[src/rtl/register_file_4x8.sv]
// ----------------------------------------------------------------------------
// register_file_4x8
//
// Four-entry, 8-bit general-purpose register file for the 8-bit CPU datapath.
// Two independent combinational read ports feed the ALU operand paths and one
// synchronous write port is driven by the writeback stage. Every register is
// ordinary writable storage (no hardwired zero register).
//
// Parameters:
//   DATA_WIDTH  width of each register and of the data ports (default 8)
//   ADDR_WIDTH  width of the address ports (default 2)
//   NUM_REGS    number of registers, must equal 2**ADDR_WIDTH (default 4)
//
// Ports:
//   clk        in   system clock, all state updates on the rising edge
//   reset      in   synchronous active-high reset, clears every register
//   rs1_addr   in   read port 1 address
//   rs2_addr   in   read port 2 address
//   wr_addr    in   write port address
//   wr_data    in   write data
//   reg_wr_en  in   write enable, active-high
//   rs1_data   out  contents of register[rs1_addr] (combinational)
//   rs2_data   out  contents of register[rs2_addr] (combinational)
// ----------------------------------------------------------------------------
module register_file_4x8 #(
    parameter int DATA_WIDTH = 8,
    parameter int ADDR_WIDTH = 2,
    parameter int NUM_REGS   = 4
) (
    input  logic                  clk,
    input  logic                  reset,
    input  logic [ADDR_WIDTH-1:0] rs1_addr,
    input  logic [ADDR_WIDTH-1:0] rs2_addr,
    input  logic [ADDR_WIDTH-1:0] wr_addr,
    input  logic [DATA_WIDTH-1:0] wr_data,
    input  logic                  reg_wr_en,
    output logic [DATA_WIDTH-1:0] rs1_data,
    output logic [DATA_WIDTH-1:0] rs2_data
);

    // NUM_REGS == 2**ADDR_WIDTH, so every address selects a real entry and
    // the read muxes need no out-of-range handling.
    logic [DATA_WIDTH-1:0] regs [NUM_REGS];

    // Reset takes priority: a write presented on a reset edge is discarded.
    always_ff @(posedge clk) begin
        if (reset) begin
            regs <= '{default: '0};
        end else if (reg_wr_en) begin
            regs[wr_addr] <= wr_data;
        end
    end

    // No write-to-read bypass: reads see the stored value, so a register
    // being written shows its old contents until the edge.
    always_comb begin
        rs1_data = regs[rs1_addr];
        rs2_data = regs[rs2_addr];
    end

endmodule

[config.mk]
export PLATFORM = asap7
export DESIGN_NAME = register_file_4x8
export DESIGN_NICKNAME = d
export VERILOG_FILES = /design/src/rtl/register_file_4x8.sv
export SDC_FILE = /design/constraint.sdc
export NUM_CORES = 1
export LEC_CHECK = 0
export BUFFER_PORTS_ARGS = -buffer_cell BUFx2_ASAP7_75t_R
export CELL_PAD_IN_SITES_DETAIL_PLACEMENT = 1
export CELL_PAD_IN_SITES_GLOBAL_PLACEMENT = 1
export CORE_ASPECT_RATIO = 1.1
export CORE_UTILIZATION = 49
export CORNER = BC
export CTS_BUF_LIST = BUFx8_ASAP7_75t_R
export DETAILED_ROUTE_END_ITERATION = 10
export MAX_ROUTING_LAYER = M5
export PLACE_DENSITY = 0.87
export SYNTH_ARGS = -nofsm -noshare
export SYNTH_HDL_FRONTEND = slang
export SYNTH_SLANG_ARGS = --single-unit
[constraint.sdc]
# times in ps, capacitances in fF
create_clock -name clk -period 230 [get_ports clk]
set_input_delay 0 -clock clk [delete_from_list [all_inputs] [get_ports clk]]
set_output_delay 0 -clock clk [all_outputs]
set_load 5 [all_outputs]
==> results of run 1 <==
## power groups by stage
stage	clock [mW]	combinational (mW)	sequential, mW
final	0.215	0.116	0.233
after global routing	0.222	0.122	0.233
after CTS	0.216	0.116	0.233
after detailed placement	0	0.112	0.239
after global placement	0	0.111	0.238
after floorplan	0	0.0921	0.237
## per-layer routing
layer | global-route usage | wire length (um)
M2 | 0.195 | 261
M3 | 0.160 | 280
M4 | 0.0181 | 33
M5 | 0.0187 | 14
M6 | - | 0
M7 | - | 0
## Yosys cell counts
cell type	number
DFFHQNx1	32
NOR2x1	23
OR4x1	9
INVx3	1
NOR2x2	1
OR3x1	7
NAND2x1	25
OR2x2	1
INVx2	1
BUFx2	9
INVx1	28
BUFx3	6
OR3x2	1
NAND3x2	1
AOI211x1	1
AND3x4	1
AND5x1	7
OA211x2	39
OAI21x1	1
AND4x1	1
BUFx6f	3
AO21x1	39
## through the flow
step	setup WS, ps	cells	area, um^2	utilization
after floorplan	129	237	28.0	-
after global placement	80.6	309	30.4	0.541
after detailed placement	77.1	309	30.4	0.541
after CTS	74.5	329	32.6	0.580
after global routing	70.9	329	32.6	0.580
final	74.2	329	32.6	0.580
## critical path: stages (launching register included)
cell,delay (ps)
DFFHQNx1,48
NAND2x1,8
OA211x2,28
AO21x1,16
BUFx2,19
## cell usage in the layout, fill, tap and decap left out, types with 2 or more instances in the layout
| cell | count |
|---|---|
| OA211x2 | 39 |
| DFFHQNx1 | 32 |
| INVx1 | 28 |
| AND5x1 | 7 |
| OR4x1 | 9 |
| INVx3 | 2 |
| NOR2x1 | 23 |
| NAND2x1 | 25 |
| BUFx8 | 7 |
| OR3x1 | 7 |
| BUFx2 | 44 |
| AO21x1 | 39 |
## path summary, 6_finish.rpt
kind,startpoint,endpoint,slack (ps),depth (start not counted)
worst max-delay path,regs[9],rs2_data[1],74,4
worst min-delay path,wr_data[1],regs[1],0.9,3
worst max register to register,regs[19],regs[19],147,2
worst min register to register,regs[11],regs[11],47,1
## final cells by class
type | count | area share
sequential | 32 | 0.286
inverter | 30 | 0.0416
clock inverter | 1 | 0.00224
clock buffer | 7 | 0.0376
multi-input combinational | 157 | 0.482
tap | 58 | 0.0519
timing repair buffer | 44 | 0.0983
## cell families after synthesis
family          share of synthesized area
buf+inv                             0.106
simple gates                        0.267
compound gates                      0.294
flops                               0.333
==> summary.txt, run 1 <==
Clock tree
  – Clock root buffer: BUFx8
  – Worst-Skew Late Latency: roughly 35 ps
  – Sinks on Clock Net: 32
  – CTS tree: built
  – CTS Buf Count: 5
  – Hold buffers post-CTS: 12
  – Maximum clock path buffer count: 2
  – Post-CTS setup buffers: 0
  – Post-cts sizing count: 0
  – Clock-pin slew on the worst setup and hold paths: 11 ps
  – Htree depth: 2

Route
  – Vias/cell: around 6.7
  – WL/cell: 1.79 um
  – Via count: approximately 2.2k
  – Residual DRC: 0
  – Routed Antenna Nets: 0
  – Drt first pass iters: 3
  – Initial drt markers: 43
  – Final wirelength: between 500 and 600 um

Pwr
  – Leak pwr: 20.2 nW
  – Switch share: 0.266
  – Sw power: 0.150 mW
  – VDD IR-drop max: roughly 4.7 mV
  – Logic pwr share: 0.206
  – Internal: 0.414 mW
  – PD cells: 17300 mW/mm^2
  – Clk pwr share: 0.381
  – Flop pwr share: 0.413
  – Tot Pwr: ~0.56 mW

STA
  – F_max: 6420 MHz
  – Setup Viol. Count Final: 0
  – Clock Skews: 0 ps
  – Setup repair after global routing missed its margin: no
  – Slew @ Worst Pin: 121 ps
  – Max-slew violation count: 0
  – Min cycle time layout: 156 ps
  – Headroom to the max-slew limit: 0.621
  – Min Hold Slack: 0.919 ps
  – Fin. Hold Viols: 0
  – Setup TNS: 0 ps
  – Period utilization: 0.678

Final layout
  – Max FFs per register: 32
  – Top reg by flops: regs
  – Nets: 287
  – Ant diodes: 0
  – P&R area growth vs syn: 16.3%
  – Register area: 9.33 um^2
  – Share of cells above drive strength 1: 0.362
  – Multi-input gate area: approximately 16 um^2
  – Top flop regs: regs (32)
  – Fill count: 428

Global route
  – Grt total ovfl: 0
  – First-pass GRT wire length: 975 um
  – Largest net degree at the start of global routing: 33
  – Overall routing resource usage: 0.105
  – Vias in the first global route: 2093

Synth
  – Mapped Cells: 237
  – Synthesized area: 28.0 um^2
  – Area leader, netlist: DFFHQNx1
  – Share of the yosys chip area belonging to registers: 0.333
  – Net count after synthesis: around 250
  – Synth top area cells: DFFHQNx1, OA211x2, AO21x1
  – Share of the synthesized area in the top cell type: 0.333
  – Avg Inst Size Synth: 0.118 um^2
  – Ys Warns: 1
  – #FFs+latches synth: 32
  – Synth cell types: 22

Floorplan
  – DIE HEIGHT: 9.93 um
  – Initial Util: 0.499
  – Core Box Area: 56.2 um^2
  – Num ports: 33
  – # rows: 29
  – Die width: 9.21 um
  – Die area: ~90 um^2

Placed design
  – HPWL Detailed: approximately 420 um
  – Port Buffer Count: 32
  – RD Place Congestion: 0.546

Critical path
  – Arr. time, crit path: 156 ps
  – Worst setup SP type: register
  – Worst-path fanout max: 3
  – Worst Path Required: 230 ps
  – Setup crit end kind: output pin
  – Crit Path Class: reg2out

Job
  – Max Cap Violations: 0

Worst hold path
  – Hold Path Class: in2reg

Status
  – Status: finished clean
Note: power is estimated with default switching activity, not from simulation.
==> run 2, diff against run 1 <==
- CORE_UTILIZATION: 49 -> 46
- PLACE_DENSITY: 0.87 -> 0.83
- clock period: 230 -> 154 ps (I/O delays scaled with it)
==> run 2 against run 1 <==
Net effect:
- first-iteration DRC count rose by 2.3%
- clock-buffer cell count down 2
- clock power up 26%
- final cell count increased by 4.0%
- clock skew did not move
- combinational power is 59% higher
- critical path type unchanged
- largest cell class unchanged
==> summary.txt, run 2 (synthesis results as in run 1) <==
Status
  – Status: finished clean

STA
  – Max-slew violation count: 0
  – Setup Viol. Count Final: 0
  – Setup WS post-layout: 3.31 ps
  – Slew @ Worst Pin: ~90 ps
  – Period utilization: 0.978
  – Fin. Hold Viols: 0
  – Setup TNS: 0 ps
  – Min cycle time layout: between 150 and 200 ps
  – Min Hold Slack: roughly 0.85 ps
  – F_max: 6640 MHz
  – Clock Skews: 0 ps
  – Setup repair after global routing missed its margin: no
  – Headroom to the max-slew limit: 0.723

Floorplan
  – Die area: roughly 96 um^2
  – Die width: between 9 and 10 um
  – Core Box Area: 59.9 um^2
  – Num ports: 33
  – DIE HEIGHT: 10.2 um
  – # rows: 30
  – Initial Util: 0.468

Placed design
  – RD Place Congestion: 0.553
  – Placement Setup Slack: 28.0 ps
  – DP Cell Count: 316
  – Port Buffer Count: 32
  – HPWL Detailed: 464 um

Critical path
  – Worst R2R Path Depth: 3
  – Arr. time, crit path: 151 ps
  – Worst setup SP type: register
  – Reg-to-Reg Start: regs[8]
  – RR Endpoint: regs[8]
  – Slowest-stage cell, CP: DFFHQNx1
  – Max incr delay on CP: 46 ps
  – Worst-path fanout max: 3
  – Worst Path Required: ~150 ps
  – R2R setup slack: between 60 and 70 ps
  – Setup crit end kind: output pin
  – CP Cell Sequence: NAND2x1, OA211x2, AO21x1, BUFx2
  – Crit Path Class: reg2out

Final layout
  – Ant diodes: 0
  – Fill count: 458
  – Multi-input gate area: about 16 um^2
  – Layout Cells excl Fill: 342
  – Commonest non-fill, non-tap cells in the layout: AO21x1, OA211x2, BUFx2
  – P&R area growth vs syn: 20.1%
  – Nets: 298
  – Register area: 9.33 um^2
  – Max FFs per register: 32
  – Top reg by flops: regs
  – Top flop regs: regs (32)
  – Share of cells above drive strength 1: 0.383

Pwr
  – PD cells: 23800 mW/mm^2
  – VDD IR-drop max: 7.15 mV
  – Tot Pwr: 0.802 mW
  – Leak pwr: 21.5 nW

Route
  – Vias/cell: 6.73
  – Initial drt markers: 44
  – Drt first pass iters: 3
  – Via count: approximately 2.3k
  – Residual DRC: 0
  – Routed Antenna Nets: 0
  – WL/cell: 1.82 um
  – Final wirelength: 621 um

Global route
  – Overall routing resource usage: 0.106
  – First-pass GRT wire length: 1.01 mm
  – Largest net degree at the start of global routing: 33
  – Vias in the first global route: 2204
  – Grt total ovfl: 0

Clock tree
  – Worst-Skew Late Latency: 35 ps
  – CTS tree: built
  – Clock root buffer: BUFx8
  – Maximum clock path buffer count: 2
  – Sinks on Clock Net: 32
  – Htree depth: 2
  – Clock-pin slew on the worst setup and hold paths: 11 ps
  – CTS Buf Count: 5

Worst hold path
  – Hold Path Class: in2reg
  – Hold Path End: regs[7]
  – Hold Crit Depth: 3
  – Hold wc startpoint: wr_data[7]

Job
  – Max Cap Violations: 0
-- run 2: changes by cell type in the layout (fill, tap and decap cells not counted), sizes merged --
| cell | previous run | this run |
|---|---|---|
| BUF | 51 | 60 |
| INV | 31 | 33 |
-- run 2: stage by stage --
stage	util	instance area (um^2)
finish	0.562	33.7
global route	0.562	33.7
CTS	0.551	33.0
detailed placement	0.519	31.1
global placement	0.519	31.1
floorplan	-	28.0
-- run 2: worst max path at each step --
| stage | from | to | slack, ps |
|---|---|---|---|
| 2_1_floorplan | regs[9] | rs1_data[1] | 53 |
| 3_3_place_gp | reg_wr_en | regs[21] | 31 |
| 3_5_place_dp | reg_wr_en | regs[21] | 28 |
| 4_1_cts | regs[8] | rs1_data[0] | 0.4 |
| 5_1_grt | regs[12] | rs1_data[4] | 0.09 |
| 6_report | regs[10] | rs2_data[2] | 3 |
-- run 2: report_power, final --
part	internal, mW	total (mW)	switching [mW]
clock network	0.154	0.270	0.116
registers	0.334	0.347	0.0129
logic	0.0847	0.185	0.100
-- run 2: timing repair --
action | in CTS | in global routing
hold buffers | 12 | 0
endpoints found under the setup margin | 0 | 14
gates resized for setup | 0 | 8
setup buffers | 0 | 6
endpoints found under the hold margin | 17 | 0
-- run 2: worst max-delay path, delay by kind of cell (launching register included) --
family,cells,cell delay (ps)
and+or+nand+nor,1,8
buffers and inverters,1,19
AOI/OAI and AO/OA,2,42
DFF,1,46
-- run 2: cell type report --
cell class / instances / share of cell area
Clock inverter: 3 / 0.00519
Inverter: 30 / 0.0403
Timing Repair Buffer: 55 / 0.132
Tap cell: 60 / 0.0519
Sequential cell: 32 / 0.277
Clock buffer: 5 / 0.0260
Multi-Input combinational cell: 157 / 0.467
-- run 2: metal layers --
layer	vias to the layer above	wire length (um)	share of wire	global-route usage
M1	920	-	-	-
M2	1241	256	0.41	0.185
M3	116	305	0.49	0.163
M4	23	41	0.066	0.0207
M5	0	17	0.027	0.0263
M6	0	0	0	-
M7	-	0	0	-
==> run 3, diff against run 2 <==
- PLACE_DENSITY: 0.83 -> 0.88
==> run 3 against run 2 <==
Net effect:
- largest cell class unchanged
- maximum frequency hardly changed
- hold slack improved by 0.45 ps
- combinational power about the same
- clock-buffer cell count is 2 higher
- worst setup slack better by 0.13 ps
- global-route usage up 0.11 points
- clock power increased by 20%
- sequential power is essentially flat
- core utilization is 0.63 points higher
- die area did not move
==> summary.txt, run 3 (synthesis results as in run 1) <==
Pwr
  – Flop pwr share: 0.405
  – VDD IR-drop max: 6.81 mV
  – Logic pwr share: 0.217
  – Leak pwr: 21.7 nW
  – Clk pwr share: 0.378
  – Internal: ~0.63 mW
  – Tot Pwr: around 0.86 mW
  – Sw power: 0.230 mW
  – Switch share: 0.269
  – PD cells: 25100 mW/mm^2

Clock tree
  – Post-cts sizing count: 0
  – Sinks on Clock Net: 32
  – Worst-Skew Late Latency: around 35 ps
  – CTS tree: built
  – Maximum clock path buffer count: 2
  – Htree depth: 2
  – Clock root buffer: BUFx8
  – CTS Buf Count: 5
  – Clock-pin slew on the worst setup and hold paths: about 10 ps

Critical path
  – Family with the most delay on the worst path: flip-flops
  – Worst Path Required: 154 ps
  – Crit Path Class: reg2out
  – Arr. time, crit path: 151 ps
  – Worst setup SP type: register
  – CP Cell Sequence: NAND2x1, OA211x2, AO21x1, BUFx2
  – Max incr delay on CP: 46 ps
  – Slowest-stage cell, CP: DFFHQNx1
  – Worst path bufs/invs: 1
  – Setup crit end kind: output pin
  – Worst-path fanout max: 3

Worst hold path
  – Hold Path Class: in2reg

Floorplan
  – Die width: 9.44 um
  – Die area: 96.2 um^2
  – Initial Util: 0.468
  – # rows: 30
  – Core Box Area: 59.9 um^2
  – Num ports: 33
  – DIE HEIGHT: between 10 and 15 um

Route
  – Vias/cell: about 6.6
  – Initial drt markers: 39
  – WL/cell: between 1.5 and 2 um
  – Final wirelength: 635 um
  – Via count: 2274
  – Residual DRC: 0
  – Drt first pass iters: 3
  – Routed Antenna Nets: 0

Global route
  – First-pass GRT wire length: ~1.0 mm
  – Grt total ovfl: 0
  – Largest net degree at the start of global routing: 33
  – Overall routing resource usage: 0.107
  – Vias in the first global route: ~2.2k

Final layout
  – Ant diodes: 0
  – Share of cells above drive strength 1: 0.393
  – Max FFs per register: 32
  – Fill count: roughly 470
  – Multi-input gate area: 15.7 um^2
  – Top flop regs: regs (32)
  – P&R area growth vs syn: 21.5%
  – Register area: 9.33 um^2
  – Fin util: 0.568
  – Commonest non-fill, non-tap cell in the layout: BUFx2
  – Fin area: around 34 um^2
  – Nets: 301
  – Top reg by flops: regs
  – Commonest non-fill, non-tap cells in the layout: BUFx2, AO21x1, OA211x2

Placed design
  – RD Place Congestion: 0.527
  – Port Buffer Count: 32
  – HPWL Detailed: 458 um
  – Placed Area: 31.3 um^2

STA
  – Fin. Hold Viols: 0
  – Slew @ Worst Pin: roughly 100 ps
  – Max-slew violation count: 0
  – F_max: 6640 MHz
  – Min cycle time layout: 151 ps
  – Min Hold Slack: 1.30 ps
  – Setup TNS: 0 ps
  – Clock Skews: 0 ps
  – Headroom to the max-slew limit: 0.696
  – Setup Viol. Count Final: 0
  – Period utilization: 0.978

Status
  – Status: finished clean

Job
  – Max Cap Violations: 0
-- run 3: cell count changes in the layout (fill, tap and decap cells not counted) --
cell / before / now
BUFx8: 5 / 7
BUFx3: 16 / 10
BUFx2: 36 / 45
INVx2: 2 / 1
INVx1: 29 / 28
-- run 3: cell type report --
| type | count | area share |
|---|---|---|
| Inverter | 30 | 0.0398 |
| Tap cell | 60 | 0.0514 |
| Clock inverter | 1 | 0.00214 |
| Clock buffer | 7 | 0.0360 |
| Multi-Input combinational cell | 157 | 0.462 |
| Sequential cell | 32 | 0.274 |
| Timing Repair Buffer | 58 | 0.135 |
-- run 3: final timing paths --
check | start | to | slack (ps) | cells past startpoint
max | regs[12] | rs1_data[4] | 3 | 4
min | wr_data[1] | regs[1] | 1 | 3
max reg2reg | regs[10] | regs[10] | 63 | 3
min reg2reg | regs[26] | regs[26] | 55 | 2
-- run 3: per-stage QoR --
stage / instances / worst slack (ps)
after CTS: 339 / 2.15
after global routing: 345 / -0.287
after detailed placement: 318 / 28.7
final: 345 / 3.45
after global placement: 318 / 30.1
after floorplan: 237 / 52.5
-- run 3: repair_timing --
| action | 4_1_cts | 5_1_grt |
|---|---|---|
| endpoints found under the hold margin | 17 | 0 |
| endpoints found under the setup margin | 0 | 8 |
| setup buffers | 0 | 6 |
| hold buffers | 13 | 0 |
-- run 3: power by group through the flow --
stage / combinational [mW] / sequential, mW / clock, mW
after floorplan: 0.138 / 0.354 / 0
after global placement: 0.172 / 0.356 / 0
after detailed placement: 0.174 / 0.356 / 0
after CTS: 0.181 / 0.347 / 0.326
after global routing: 0.193 / 0.348 / 0.337
final: 0.186 / 0.347 / 0.324
-- run 3: worst register-to-register path, stage by stage (launching register included) --
cell and delay [ps]:
DFFHQNx1 44, BUFx3 18, NOR2x1 8, AO21x1 15
-- run 3: layer usage --
layer / global-route usage / wire, um / vias to the layer above
M1: - / - / 926
M4: 0.0155 / 40 / 21
M3: 0.167 / 315 / 101
M5: 0.0317 / 21 / 0
M7: - / 0 / -
M6: - / 0 / 0
M2: 0.185 / 258 / 1226
